[config.mk]
export PLATFORM = ihp-sg13g2
export DESIGN_NAME = joypad_if
export DESIGN_NICKNAME = d
export VERILOG_FILES = /design/src/rtl/joypad_if.sv
export SDC_FILE = /design/constraint.sdc
export NUM_CORES = 1
export LEC_CHECK = 0
export BUFFER_PORTS_ARGS = -buffer_cell sg13g2_buf_2
export CAP_MARGIN = 20
export CORE_MARGIN = 22
export CORE_UTILIZATION = 40
export CTS_BUF_LIST = sg13g2_buf_16
export CTS_CLUSTER_SIZE = 6
export DETAILED_ROUTE_END_ITERATION = 8
export PLACE_DENSITY = 0.62
export SYNTH_ARGS = -nofsm -noshare
export SYNTH_HDL_FRONTEND = slang
export SYNTH_SLANG_ARGS = --single-unit
[constraint.sdc]
create_clock -name clk_ph2 -period 1.1 [get_ports clk_ph2]
set_input_delay 0.165 -clock clk_ph2 [delete_from_list [all_inputs] [get_ports clk_ph2]]
set_output_delay 0.165 -clock clk_ph2 [all_outputs]
set_load 0.005 [all_outputs]
[src/rtl/joypad_if.sv]
// joypad_if - NES controller port peripheral ($4016/$4017).
//
// Polls both physical pads over the latch/clock/serial-data protocol once
// every POLL_DIV cycles and presents the 4021-style strobe/shift-register
// interface to the 6502 bus.
//
// Optional build macro: JOYPAD_PAD2_EN builds the second pad (sr2, btn2,
// capture2). When it is undefined, $4017 reads return 8'h40 and btn2_dbg is 0.
//
// Ports:
//   clk_ph2       sole clock, one rising edge per CPU bus cycle
//   rst           asynchronous active-low reset
//   Addr_bus      CPU address
//   Data_bus_out  CPU write data
//   R_nW          1 = read, 0 = write
//   rd_data       read byte (combinational)
//   rd_hit        read of $4016/$4017 in progress; selects rd_data upstream
//   pad_latch     latch pulse to both pads
//   pad_clk       shift clock to both pads, idles high
//   pad1_data     pad 1 serial data, active-low
//   pad2_data     pad 2 serial data, active-low
//   btn1_dbg      committed pad 1 buttons, active-high
//   btn2_dbg      committed pad 2 buttons, active-high
module joypad_if #(
  parameter int unsigned POLL_DIV = 29780,
  parameter int unsigned PAD_HALF = 6
) (
  input  logic        clk_ph2,
  input  logic        rst,
  input  logic [15:0] Addr_bus,
  input  logic [7:0]  Data_bus_out,
  input  logic        R_nW,
  output logic [7:0]  rd_data,
  output logic        rd_hit,
  output logic        pad_latch,
  output logic        pad_clk,
  input  logic        pad1_data,
  input  logic        pad2_data,
  output logic [7:0]  btn1_dbg,
  output logic [7:0]  btn2_dbg
);

  localparam int unsigned LATCH_LEN = 2 * PAD_HALF;
  localparam int unsigned PCW = (POLL_DIV > 1) ? $clog2(POLL_DIV) : 1;
  localparam int unsigned PHW = (LATCH_LEN > 1) ? $clog2(LATCH_LEN) : 1;

  typedef enum logic [2:0] {
    S_IDLE,
    S_LATCH,
    S_CLK_LO,
    S_CLK_HI,
    S_COMMIT
  } state_t;

  state_t         state, state_nx;
  logic [PCW-1:0] poll_cnt;
  logic [PHW-1:0] phase_cnt;
  logic [2:0]     bit_idx;
  logic           poll_wrap;
  logic           phase_end;

  logic [7:0]     capture1, btn1, sr1;
  logic           strobe;

  logic           hit16, hit17, rd16, rd17, wr16;

  assign hit16  = (Addr_bus == 16'h4016);
  assign hit17  = (Addr_bus == 16'h4017);
  assign rd16   = R_nW & hit16;
  assign rd17   = R_nW & hit17;
  assign wr16   = ~R_nW & hit16;
  assign rd_hit = rd16 | rd17;

  assign poll_wrap = (poll_cnt == PCW'(POLL_DIV - 1));

  // Poll FSM: next state and phase-end detection.
  always_comb begin
    state_nx  = state;
    phase_end = 1'b0;
    unique case (state)
      S_IDLE: begin
        if (poll_wrap) state_nx = S_LATCH;
      end
      S_LATCH: begin
        phase_end = (phase_cnt == PHW'(LATCH_LEN - 1));
        if (phase_end) state_nx = S_CLK_LO;
      end
      S_CLK_LO: begin
        phase_end = (phase_cnt == PHW'(PAD_HALF - 1));
        if (phase_end) state_nx = S_CLK_HI;
      end
      S_CLK_HI: begin
        phase_end = (phase_cnt == PHW'(PAD_HALF - 1));
        if (phase_end) state_nx = (bit_idx == 3'd7) ? S_COMMIT : S_CLK_LO;
      end
      S_COMMIT: state_nx = S_IDLE;
      default:  state_nx = S_IDLE;
    endcase
  end

  assign pad_latch = (state == S_LATCH);
  assign pad_clk   = (state != S_CLK_LO);

  always_ff @(posedge clk_ph2 or negedge rst) begin
    if (!rst) begin
      state     <= S_IDLE;
      poll_cnt  <= '0;
      phase_cnt <= '0;
      bit_idx   <= '0;
      capture1  <= '0;
      btn1      <= '0;
    end else begin
      state <= state_nx;

      if (state == S_IDLE) poll_cnt <= poll_wrap ? '0 : poll_cnt + 1'b1;
      else                 poll_cnt <= '0;

      if (phase_end || state == S_IDLE || state == S_COMMIT) phase_cnt <= '0;
      else                                                    phase_cnt <= phase_cnt + 1'b1;

      if (state == S_LATCH && phase_end) begin
        capture1[0] <= ~pad1_data;
        bit_idx     <= 3'd1;
      end
      if (state == S_CLK_HI && phase_end) begin
        capture1[bit_idx] <= ~pad1_data;
        if (bit_idx != 3'd7) bit_idx <= bit_idx + 3'd1;
      end
      if (state == S_COMMIT) btn1 <= capture1;
    end
  end

  // Strobe and pad 1 shift register. Reload while strobe is high uses the
  // registered strobe, so a write of 0 still reloads on its own edge.
  always_ff @(posedge clk_ph2 or negedge rst) begin
    if (!rst) begin
      strobe <= 1'b0;
      sr1    <= '1;
    end else begin
      if (wr16) strobe <= Data_bus_out[0];
      if (strobe)    sr1 <= btn1;
      else if (rd16) sr1 <= {1'b1, sr1[7:1]};
    end
  end

  assign btn1_dbg = btn1;

`ifdef JOYPAD_PAD2_EN
  logic [7:0] capture2, btn2, sr2;

  always_ff @(posedge clk_ph2 or negedge rst) begin
    if (!rst) begin
      capture2 <= '0;
      btn2     <= '0;
      sr2      <= '1;
    end else begin
      if (state == S_LATCH && phase_end)  capture2[0]       <= ~pad2_data;
      if (state == S_CLK_HI && phase_end) capture2[bit_idx] <= ~pad2_data;
      if (state == S_COMMIT) btn2 <= capture2;
      if (strobe)    sr2 <= btn2;
      else if (rd17) sr2 <= {1'b1, sr2[7:1]};
    end
  end

  assign btn2_dbg = btn2;

  logic unused;
  assign unused = &{1'b0, Data_bus_out[7:1]};
`else
  assign btn2_dbg = '0;

  logic unused;
  assign unused = &{1'b0, Data_bus_out[7:1], pad2_data};
`endif

  // While strobe is high the pad's A bit is passed through live, so a read in
  // the cycle right after a reload or commit already sees the new value.
  always_comb begin
    rd_data = '0;
    if (rd16) begin
      rd_data = {7'b0100000, strobe ? btn1[0] : sr1[0]};
    end else if (rd17) begin
`ifdef JOYPAD_PAD2_EN
      rd_data = {7'b0100000, strobe ? btn2[0] : sr2[0]};
`else
      rd_data = 8'h40;
`endif
    end
  end

endmodule

==> parameters.txt, run 1 <==
Parameter                              Value

GRT
  GRT Util Overall    4.61%
  Number of antenna violations at the first check in global routing    0
  Routing usage on Metal2    between 10% and 20%
  GRT overflow    0
  First-pass GRT wire length    12500 um
  Global Route Metal4 Usage    0%
  Vias in the first global route    2181
  Grt peak-use layer    Metal2
  Global Route Metal3 Usage    7.79%
  Pin count of the biggest net entering global routing    9

Synthesis
  Cell types with the highest counts after synthesis    sg13g2_dfrbpq_1 (50), sg13g2_nor2_1 (23), sg13g2_buf_1 (21)
  Cell type contributing the most total cell area after synthesis    sg13g2_dfrbpq_1
  Synthesized instance count    294
  Area fraction in compound gates after synthesis    5.60%
  Synth warn    1
  Count of unique library cells instantiated by Yosys    31
  Fraction of synthesized cell area in xor and xnor cells    about 4.8%
  Library cell with the highest instance count after synthesis    sg13g2_dfrbpq_1
  Multiplexer share of the synthesized area    under 10%
  Per-instance average area after synthesis    16.5 sq um
  Share of the synthesized area in the top cell type    50.5%
  Largest cells by area after synthesis    sg13g2_dfrbpq_1 (50%), sg13g2_mux2_1 (4.5%), sg13g2_nand3_1 (3.7%), sg13g2_nor2_1 (3.4%), sg13g2_o21ai_1 (3.4%)
  Top flip-flop cell by instance count after synthesis    sg13g2_dfrbpq_1
  Part of the Yosys area used for sequential elements    50.5%
  Synthesized area    4860 sq um
  Main combinational cell family by area after synthesis    simple AND/OR/NAND/NOR gates
  Area share of and/or/nand/nor cells after synthesis    28.6%
  Number of storage elements in the synthesis netlist    50

Critical path
  Required time worst endpoint    roughly 1.1 ns
  Reg2reg path depth    5
  Count of buffering cells on the critical path with inverters included    1
  Number of stages on the worst setup path    5
  Worst setup path startpoint    phase_cnt[2]$_DFF_PN0_
  Crit end category    flip-flop
  Worst path top cell family by delay    simple AND/OR/NAND/NOR gates
  Worst reg-to-reg setup slack    0.09 ns
  Reg2reg start    phase_cnt[2]$_DFF_PN0_
  Slowest cell delay on critical path    0.18 ns
  Launching element type of the critical path    flip-flop
  Critical path's slowest cell    sg13g2_dfrbpq_1
  Last element of the critical path    capture1[3]$_DFFE_PN0P_
  Max Fanout on Critical Path    5
  Class of the most critical setup path    reg -> reg
  Arrival time at the worst endpoint    roughly 1.1 ns
  Reg-to-reg endpoint    capture1[3]$_DFFE_PN0P_
  CP Cell Sequence    nor2b_2 > nand4_1 > buf_1 > nor2_1 > mux2_1

STA
  Worst slew margin relative to its limit    89.8%
  Period utilisation layout    91.4%
  Count of final max-slew check failures    0
  Maximum clock frequency    0.995 GHz
  Unrepaired setup endpoints after global routing    false
  # setup viols final    0
  Slew at the pin closest to its max-slew limit    about 0.26 ns
  Worst Hold Slack    ~0.2 ns
  Fin worst setup slack    0.0948 ns
  Setup clock skew after layout    0.00224 ns
  Max-fanout violation count    0
  Final hold viol count    0
  Time the worst path needs with I/O delays and setup    1.01 ns

Routing
  Metal3 Wirelength    3750 um
  Detailed Route WL    approximately 7800 um
  Initial DRC count    90
  Pre-Repair DR Iteration Count    4
  Metal4 wire length    25 um
  Via count    between 2000 and 2500
  Per-cell routed wire length    21.1 um
  Count of antenna-violating nets left after detailed routing    0
  Via-per-instance ratio    5.56
  Metal2 Wirelength    roughly 4100 um
  DR DRC count    0

Pwr
  Leakage power summed over all cells    0.393 uW
  Internal    3660 uW
  Sequential share of power    56.7%
  Power per cell area    between 700 and 800 nW/um^2
  Share of power burned in the clock network    41.1%
  Proportion of power drawn by combinational gates    2.2%
  Switching Share    14.1%
  Switching power of the nets    600 uW
  Worst ir drop on vdd    6380 uV

Final layout
  Fillers    679
  Layout cell share with drive strength beyond 1    15.6%
  Non-filler instance count after layout    371
  Number of diodes    0
  Post-Layout Inst Area    5830 sq um
  Final net count    396
  Layout area overhead    20.0%

Clock tree
  Clock buffers created by TritonCTS    9
  Sinks on Clock Net    50
  Maximum clock path buffer count    2
  Clock root buffer    sg13g2_buf_16
  CTS tree    built
  Clock transition time at the flip-flop clock pins of the worst setup and hold paths    0.02 ns
  Hold buffer count at cts    0
  H-Tree Level Count    3
  Insertion delay of the later-clocked pin in the worst-skew pair    0.16 ns

Floorplan
  Die width    154 um
  Total number of tap cells    0
  Vertical die dimension    154 um
  I/O pin cnt    56
  Core region area    11600 sq um
  Number of cell rows    28
  Area enclosed by the die boundary    roughly 24000 sq um
  Starting density of the core    41.7%

Placed design
  Half-perimeter wire length of the detailed placement result    6240 um
  Placer congestion estimate    0.587
  I/O Buffers    33
  Number of placed cells counting well taps    ~360
  Area of placed instances    ~5400 sq um
  Setup slack at placement    -0.0321 ns

Worst hold path
  Number of stages on the worst hold path    2
  Class of the tightest hold or removal check    in -> reg

Outcome
  Result of the run    finished clean

Run
  Max-Cap Viols    0
## metal layers
layer | vias to the layer above | share of wire [%]
Metal3 | 8 | 48
Metal4 | 0 | 0.32
Metal5 | - | 0
Metal1 | 1176 | -
Metal2 | 879 | 52
## worst min-delay path by stage
stage	startpoint	endpoint	slack [ns]
floorplan	rst	bit_idx[0]$_DFF_PN0_	0.26
global placement	capture1[6]$_DFFE_PN0P_	btn1_dbg[6]$_DFFE_PN0P_	0.27
detailed placement	capture1[1]$_DFFE_PN0P_	btn1_dbg[1]$_DFFE_PN0P_	0.28
CTS	Data_bus_out[0]	strobe$_DFFE_PN0P_	0.19
global route	Data_bus_out[0]	strobe$_DFFE_PN0P_	0.20
finish	Data_bus_out[0]	strobe$_DFFE_PN0P_	0.20
## flip-flops by register name, indices dropped and copies added, names as in the netlist
register   cells
bit_idx        3
capture1       8
state          3
phase_cnt      4
poll_cnt      15
sr1            8
btn1_dbg       8
strobe         1
## cells by family after synthesis
group                  count (synthesis)
AO/OA/AOI/OAI                         28
XOR/XNOR                              16
buffers and inverters                 41
flip-flops                            50
multiplexers                          12
other                                  1
AND/OR/NAND/NOR                      146
## power by group through the flow
| stage | sequential, uW | clock [uW] | combinational [uW] |
|---|---|---|---|
| 4_1_cts | 2410 | 1770 | 92.2 |
| 5_1_grt | 2410 | 1830 | 105 |
| 6_report | 2410 | 1750 | 93.8 |
| 3_3_place_gp | 2430 | 0 | 90.3 |
| 2_1_floorplan | 2430 | 0 | 35.9 |
| 3_5_place_dp | 2430 | 0 | 92.0 |
## layout by cell type (no fill, tap or decap), drive strengths merged
cell type,synthesis,routed
nand3,20,20
inv,14,20
and4,3,3
nor2,23,23
a21o,2,2
and2,4,4
nor3,12,12
nand4,10,10
dfrbpq,50,50
or2,4,4
or3,5,5
nand3b,4,4
nor4,11,11
tielo,1,14
xor2,5,5
buf,27,85
or4,2,2
mux2,12,12
and3,1,1
a22oi,6,6
o21ai,18,18
nor2b,16,16
nand2,18,18
a21oi,2,2
nand2b,13,13
xnor2,11,11
## repair_timing
action / 4_1_cts / 5_1_grt
setup endpoints to repair: 0 / 1
gates resized for setup: 0 / 1
setup buffers: 0 / 0
## layout make-up
cell class / count / area, sq um / area share (%)
Clock buffer: 9 / 408 / 7.00
Inverter: 14 / 76.2 / 1.31
Tie cell: 14 / 102 / 1.74
Timing Repair Buffer: 76 / 648 / 11.1
Clock inverter: 6 / 32.7 / 0.560
Sequential cell: 50 / 2450 / 42.1
Multi-Input combinational cell: 202 / 2110 / 36.2
## stage by stage
stage | setup TNS, ns | utilization (%) | total power [uW]
after global placement | -0.0589 | 46.3 | 2520
after detailed placement | -0.128 | 46.3 | 2520
after global routing | 0 | 50.1 | 4350
after floorplan | 0 | - | 2470
final | 0 | 50.1 | 4260
after CTS | 0 | 50.1 | 4280
Note: power is estimated with default switching activity, not from simulation.
==> inputs of run 2 (changes only) <==
==> constraint.sdc (replaced) <==
create_clock -name clk_ph2 -period 1.1 [get_ports clk_ph2]
set_input_delay 0.055 -clock clk_ph2 [delete_from_list [all_inputs] [get_ports clk_ph2]]
set_output_delay 0.055 -clock clk_ph2 [all_outputs]
set_load 0.005 [all_outputs]
==> run 2 against run 1 <==
Register-to-register slack about the same. Power about the same. Clock-buffer cell count unchanged. Sequential power about the same. Sequential share of layout area fell by 0.083 points. Routed wire length up 3.6%. Critical endpoint unchanged. Largest power group unchanged. Highest routed layer unchanged.
==> parameters.txt, run 2 (same netlist as run 1, synthesis figures left out) <==
Parameter                              Value

Routing
  DR DRC count    0 (unchanged)
  Via-per-instance ratio    5.58 (was 5.56)
  Initial DRC count    121 (was 90)
  Count of antenna-violating nets left after detailed routing    0 (unchanged)
  Pre-Repair DR Iteration Count    4 (unchanged)
  Per-cell routed wire length    22.0 um (was 21.1 um)
  Via count    2055 (was 2063)
  Detailed Route WL    8100 um (was 7820 um)

GRT
  GRT Util Overall    4.88% (was 4.61%)
  First-pass GRT wire length    13000 um (was 12500 um)
  Pin count of the biggest net entering global routing    9 (unchanged)
  Vias in the first global route    2186 (was 2181)
  GRT overflow    0 (unchanged)
  Number of antenna violations at the first check in global routing    0 (unchanged)

Floorplan
  Total number of tap cells    0 (unchanged)
  Core region area    11600 sq um (unchanged)
  Number of cell rows    28 (unchanged)
  I/O pin cnt    56 (unchanged)
  Starting density of the core    41.7% (unchanged)
  Die width    154 um (unchanged)
  Area enclosed by the die boundary    23800 sq um (unchanged)
  Vertical die dimension    154 um (unchanged)

Worst hold path
  Class of the tightest hold or removal check    in -> reg (unchanged)

Clock tree
  Sinks on Clock Net    50 (unchanged)
  Clock buffers created by TritonCTS    9 (unchanged)
  Hold buffer count at cts    0 (unchanged)
  CTS tree    built (unchanged)
  Clock root buffer    sg13g2_buf_16 (unchanged)
  H-Tree Level Count    3 (unchanged)
  Clock transition time at the flip-flop clock pins of the worst setup and hold paths    0.02 ns (about the same)
  Insertion delay of the later-clocked pin in the worst-skew pair    0.16 ns (about the same)
  Maximum clock path buffer count    2 (unchanged)

Final layout
  Final net count    393 (was 396)
  Register with the most flip-flops    poll_cnt (unchanged)
  Number of diodes    0 (unchanged)
  Layout area overhead    20.2% (was 20.0%)
  Most frequent cells in the layout    sg13g2_dfrbpq_1 (50), sg13g2_buf_2 (39), sg13g2_buf_1 (29), sg13g2_nor2_1 (23) (was sg13g2_dfrbpq_1 (49), sg13g2_buf_2 (40), sg13g2_buf_1 (34), sg13g2_nor2_1 (23))
  Most common cell after layout, fill and taps aside    sg13g2_dfrbpq_1 (unchanged)
  Layout cell share with drive strength beyond 1    16.3% (was 15.6%)
  Core occupancy in the finished layout    50.2% (was 50.1%)
  Number of flip-flops in the largest register    15 (unchanged)
  Post-Layout Inst Area    5840 sq um (was 5830 sq um)

STA
  Setup TNS    0 ns (unchanged)
  Final hold viol count    0 (unchanged)
  Max-fanout violation count    0 (unchanged)
  # setup viols final    0 (unchanged)
  Maximum clock frequency    0.986 GHz (was 0.995 GHz)
  Period utilisation layout    92.2% (was 91.4%)
  Worst slew margin relative to its limit    90.3% (was 89.8%)
  Setup clock skew after layout    0.00182 ns (was 0.00224 ns)
  Count of final max-slew check failures    0 (unchanged)
  Time the worst path needs with I/O delays and setup    1.01 ns (about the same)
  Slew at the pin closest to its max-slew limit    0.243 ns (was 0.256 ns)
  Unrepaired setup endpoints after global routing    false (unchanged)
  Fin worst setup slack    0.0857 ns (was 0.0948 ns)

Pwr
  Leakage power summed over all cells    0.397 uW (was 0.393 uW)
  Worst ir drop on vdd    7480 uV (was 6380 uV)
  Power per cell area    730 nW/um^2 (about the same)
  Overall power of the completed layout    4260 uW (about the same)

Critical path
  Number of stages on the worst setup path    5 (unchanged)
  Required time worst endpoint    1.14 ns (about the same)
  Worst setup path startpoint    phase_cnt[2]$_DFF_PN0_ (unchanged)
  Reg-to-reg endpoint    capture1[3]$_DFFE_PN0P_ (unchanged)
  Slowest cell delay on critical path    0.18 ns (about the same)
  Class of the most critical setup path    reg -> reg (unchanged)
  CP Cell Sequence    nor2b_2 > nand4_1 > buf_1 > nor2_1 > mux2_1 (unchanged)
  Max Fanout on Critical Path    5 (unchanged)
  Worst reg-to-reg setup slack    0.09 ns (about the same)
  Last element of the critical path    capture1[3]$_DFFE_PN0P_ (unchanged)
  Launching element type of the critical path    flip-flop (unchanged)
  Count of buffering cells on the critical path with inverters included    1 (unchanged)
  Critical path's slowest cell    sg13g2_dfrbpq_1 (unchanged)
  Worst path top cell family by delay    simple AND/OR/NAND/NOR gates (unchanged)
  Reg2reg path depth    5 (unchanged)
  Reg2reg start    phase_cnt[2]$_DFF_PN0_ (unchanged)
  Crit end category    flip-flop (unchanged)
  Arrival time at the worst endpoint    1.06 ns (was 1.05 ns)

Placed design
  Placer congestion estimate    0.590 (was 0.587)
  Half-perimeter wire length of the detailed placement result    6310 um (was 6240 um)
  Area of placed instances    5380 sq um (was 5390 sq um)
  Setup slack at placement    0.0410 ns (was -0.0321 ns)
  I/O Buffers    33 (unchanged)

Outcome
  Result of the run    finished clean (unchanged)

Run
  Max-Cap Viols    0 (unchanged)
[run 2: cell types whose count changed in the layout (fill, tap and decap cells not counted), sizes merged]
cell	change
buf	-3
[run 2: power breakdown]
group / internal [uW] / switching, uW / total (uW)
Sequential: 2410 / 1.16 / 2410
Combinational: 38.7 / 56.2 / 94.9
Clock: 1200 / 545 / 1750
Total: 3660 / 602 / 4260
[run 2: per-stage QoR]
stage | cells | hold slack, ns
floorplan | 307 | 0.152
detailed placement | 352 | 0.244
global route | 368 | 0.0736
finish | 368 | 0.0903
CTS | 367 | 0.0775
global placement | 352 | 0.254
[run 2: layer usage]
layer / track usage (%) / wire, um / up-vias
Metal1: - / - / 1172
Metal2: 12.4 / 4340 / 865
Metal3: 7.70 / 3630 / 18
Metal4: 0 / 128 / 0
Metal5: 0 / 0 / -
[run 2: timing repair]
action	in CTS	in global routing
setup endpoints to repair	0	3
gates resized for setup	0	1
setup buffers	0	1
[run 2: how the worst min path moves through the flow]
stage | start | end | slack [ns] | cells past startpoint
floorplan | rst | bit_idx[0]$_DFF_PN0_ | 0.15 | 0
global placement | Data_bus_out[0] | strobe$_DFFE_PN0P_ | 0.25 | 2
detailed placement | Data_bus_out[0] | strobe$_DFFE_PN0P_ | 0.24 | 2
CTS | Data_bus_out[0] | strobe$_DFFE_PN0P_ | 0.08 | 2
global route | Data_bus_out[0] | strobe$_DFFE_PN0P_ | 0.07 | 2
finish | Data_bus_out[0] | strobe$_DFFE_PN0P_ | 0.09 | 2
[run 2: final cells by class]
class,instances,area (sq um)
clock buffer,9,408
clock inverter,6,32.7
fill,660,5800
inverter,14,76.2
multi-input combinational,202,2120
sequential,50,2450
tie,14,102
timing repair buffer,73,646
[run 2: worst register-to-register path, delay by kind of cell (launching register included)]
| kind | cells | stage delay, ns |
|---|---|---|
| and+or+nand+nor | 3 | 0.42 |
| muxes | 1 | 0.18 |
| DFF | 1 | 0.18 |
| buffers and inverters | 1 | 0.13 |
==> inputs of run 3 (changes only) <==
- CORE_MARGIN: 22 -> 17
==> run 3 against run 2 <==
Die area is 13% lower. Critical path depth unchanged. Power fell by 0.33%. Final area is 0.44% lower. Routed wire length shrank 3.7%. Via count grew 3.1%. Worst hold slack improved by 0.0056 ns. Clock power barely moved. Sequential share of layout area is 0.18 points higher. Global-route usage is 0.43 points higher.
==> parameters.txt, run 3 (same netlist as run 1, synthesis figures left out) <==
Parameter                              Value

Clock tree
  Setup fix buffers added after clock tree synthesis    0 (unchanged)
  CTS-repair resized insts    0 (unchanged)
  Clock root buffer    sg13g2_buf_16 (unchanged)
  Sinks on Clock Net    50 (unchanged)
  Maximum clock path buffer count    2 (unchanged)
  Clock buffers created by TritonCTS    9 (unchanged)
  Hold buffer count at cts    0 (unchanged)
  H-Tree Level Count    3 (unchanged)
  Insertion delay of the later-clocked pin in the worst-skew pair    0.16 ns (about the same)
  CTS tree    built (unchanged)
  Clock transition time at the flip-flop clock pins of the worst setup and hold paths    0.02 ns (about the same)

Final layout
  Final net count    392 (was 393)
  Number of diodes    0 (unchanged)
  Post-Layout Inst Area    5810 sq um (was 5840 sq um)
  Area taken by flip-flops and latches    2450 sq um (unchanged)
  Non-filler instance count after layout    367 (was 368)
  Register with the most flip-flops    poll_cnt (unchanged)
  Layout cell share with drive strength beyond 1    15.3% (was 16.3%)
  Layout area overhead    19.7% (was 20.2%)
  Multi-input gate area in the final layout    2110 sq um (was 2120 sq um)
  Number of flip-flops in the largest register    15 (unchanged)
  Most common cell after layout, fill and taps aside    sg13g2_dfrbpq_1 (unchanged)
  Most frequent cells in the layout    sg13g2_dfrbpq_1 (50), sg13g2_buf_2 (38), sg13g2_buf_1 (31), sg13g2_nor2_1 (23) (was sg13g2_dfrbpq_1 (50), sg13g2_buf_2 (39), sg13g2_buf_1 (29), sg13g2_nor2_1 (23))
  Fillers    670 (was 660)

GRT
  Pin count of the biggest net entering global routing    9 (unchanged)
  Number of antenna violations at the first check in global routing    0 (unchanged)
  GRT Util Overall    5.31% (was 4.88%)
  GRT overflow    0 (unchanged)
  Vias in the first global route    2184 (was 2186)
  First-pass GRT wire length    13000 um (unchanged)

STA
  # setup viols final    0 (unchanged)
  Worst slew margin relative to its limit    86.2% (was 90.3%)
  Maximum clock frequency    0.994 GHz (was 0.986 GHz)
  Unrepaired setup endpoints after global routing    false (unchanged)
  Setup TNS    0 ns (unchanged)
  Period utilisation layout    91.5% (was 92.2%)
  Setup clock skew after layout    0.00215 ns (was 0.00182 ns)
  Count of final max-slew check failures    0 (unchanged)
  Max-fanout violation count    0 (unchanged)
  Time the worst path needs with I/O delays and setup    1.01 ns (about the same)
  Final hold viol count    0 (unchanged)
  Slew at the pin closest to its max-slew limit    0.347 ns (was 0.243 ns)

Pwr
  Power per cell area    731 nW/um^2 (was 730 nW/um^2)
  Leakage power summed over all cells    0.393 uW (was 0.397 uW)
  Worst ir drop on vdd    7770 uV (was 7480 uV)

Critical path
  Arrival time at the worst endpoint    1.05 ns (was 1.06 ns)
  Reg2reg path depth    5 (unchanged)
  Reg2reg start    phase_cnt[0]$_DFF_PN0_ (was phase_cnt[2]$_DFF_PN0_)
  Worst reg-to-reg setup slack    0.09 ns (about the same)
  Reg-to-reg endpoint    capture1[3]$_DFFE_PN0P_ (unchanged)
  Worst setup path startpoint    phase_cnt[0]$_DFF_PN0_ (was phase_cnt[2]$_DFF_PN0_)
  Required time worst endpoint    1.14 ns (about the same)
  Last element of the critical path    capture1[3]$_DFFE_PN0P_ (unchanged)
  Max Fanout on Critical Path    5 (unchanged)
  Class of the most critical setup path    reg -> reg (unchanged)
  Crit end category    flip-flop (unchanged)
  Launching element type of the critical path    flip-flop (unchanged)

Routing
  Via count    2118 (was 2055)
  Via-per-instance ratio    5.77 (was 5.58)
  Per-cell routed wire length    21.3 um (was 22.0 um)
  Detailed Route WL    7800 um (was 8100 um)
  Initial DRC count    85 (was 121)
  Count of antenna-violating nets left after detailed routing    0 (unchanged)
  DR DRC count    0 (unchanged)
  Pre-Repair DR Iteration Count    4 (unchanged)

Placed design
  Placer congestion estimate    0.538 (was 0.590)
  Area of placed instances    5370 sq um (was 5380 sq um)
  Number of placed cells counting well taps    352 (unchanged)
  I/O Buffers    33 (unchanged)
  Half-perimeter wire length of the detailed placement result    6210 um (was 6310 um)

Floorplan
  Total number of tap cells    0 (unchanged)
  Vertical die dimension    144 um (was 154 um)
  Core region area    11600 sq um (about the same)
  Starting density of the core    41.9% (was 41.7%)
  Die width    144 um (was 154 um)
  Number of cell rows    28 (unchanged)
  Area enclosed by the die boundary    20800 sq um (was 23800 sq um)
  I/O pin cnt    56 (unchanged)

Run
  Max-Cap Viols    0 (unchanged)

Worst hold path
  Class of the tightest hold or removal check    in -> reg (unchanged)

Outcome
  Result of the run    finished clean (unchanged)
[run 3: changes by cell type in the layout (fill, tap and decap cells not counted)]
cell,previous run,this run
sg13g2_buf_4,4,1
sg13g2_buf_1,29,31
sg13g2_buf_2,39,38
sg13g2_buf_8,1,2
sg13g2_nor4_1,9,10
sg13g2_nor4_2,2,1
[run 3: layer usage]
metal | global-route usage, % | wire length (um) | vias up | part of all wire [%]
Metal3 | 8.22 | 3540 | 17 | 45
Metal5 | 0 | 0 | - | 0
Metal4 | 0 | 94 | 0 | 1.2
Metal1 | - | - | 1167 | -
Metal2 | 13.7 | 4160 | 934 | 53
[run 3: how the worst min path moves through the flow]
stage / start / endpoint / slack [ns] / cells after the start
after floorplan: rst / bit_idx[0]$_DFF_PN0_ / 0.15 / 0
after global placement: Data_bus_out[0] / strobe$_DFFE_PN0P_ / 0.25 / 2
after detailed placement: Data_bus_out[0] / strobe$_DFFE_PN0P_ / 0.24 / 2
after CTS: Data_bus_out[0] / strobe$_DFFE_PN0P_ / 0.08 / 2
after global routing: Data_bus_out[0] / strobe$_DFFE_PN0P_ / 0.09 / 2
final: Data_bus_out[0] / strobe$_DFFE_PN0P_ / 0.1 / 2
[run 3: power by group]
part | switching (uW) | total (uW) | internal (uW)
sequential | 1.13 | 2410 | 2410
combinational | 56.3 | 94.5 | 38.2
clock | 532 | 1740 | 1200
total | 589 | 4250 | 3660
[run 3: area by class of cell]
type | count | area share, %
Sequential cell | 50 | 42.2
Multi-Input combinational cell | 202 | 36.3
Timing Repair Buffer | 72 | 10.9
Clock buffer | 9 | 7.03
Tie cell | 14 | 1.75
Inverter | 14 | 1.31
Clock inverter | 6 | 0.562
[run 3: worst max-delay path, cell delays in order, from the launching register on]
cell,delay [ns]
sg13g2_dfrbpq_1,0.18
sg13g2_nor2b_2,0.15
sg13g2_nand4_1,0.17
sg13g2_buf_1,0.13
sg13g2_nor2_1,0.09
sg13g2_mux2_1,0.17
[run 3: stage by stage]
step / setup slack (ns) / hold slack, ns / util, % / total power, uW
3_3_place_gp: 0.0521 / 0.254 / 46.4 / 2520
3_5_place_dp: 0.0230 / 0.245 / 46.4 / 2530
6_report: 0.0938 / 0.0959 / 50.2 / 4250
2_1_floorplan: 0.0960 / 0.152 / - / 2470
4_1_cts: 0.0907 / 0.0807 / 50.2 / 4270
5_1_grt: 0.00942 / 0.0858 / 50.2 / 4360
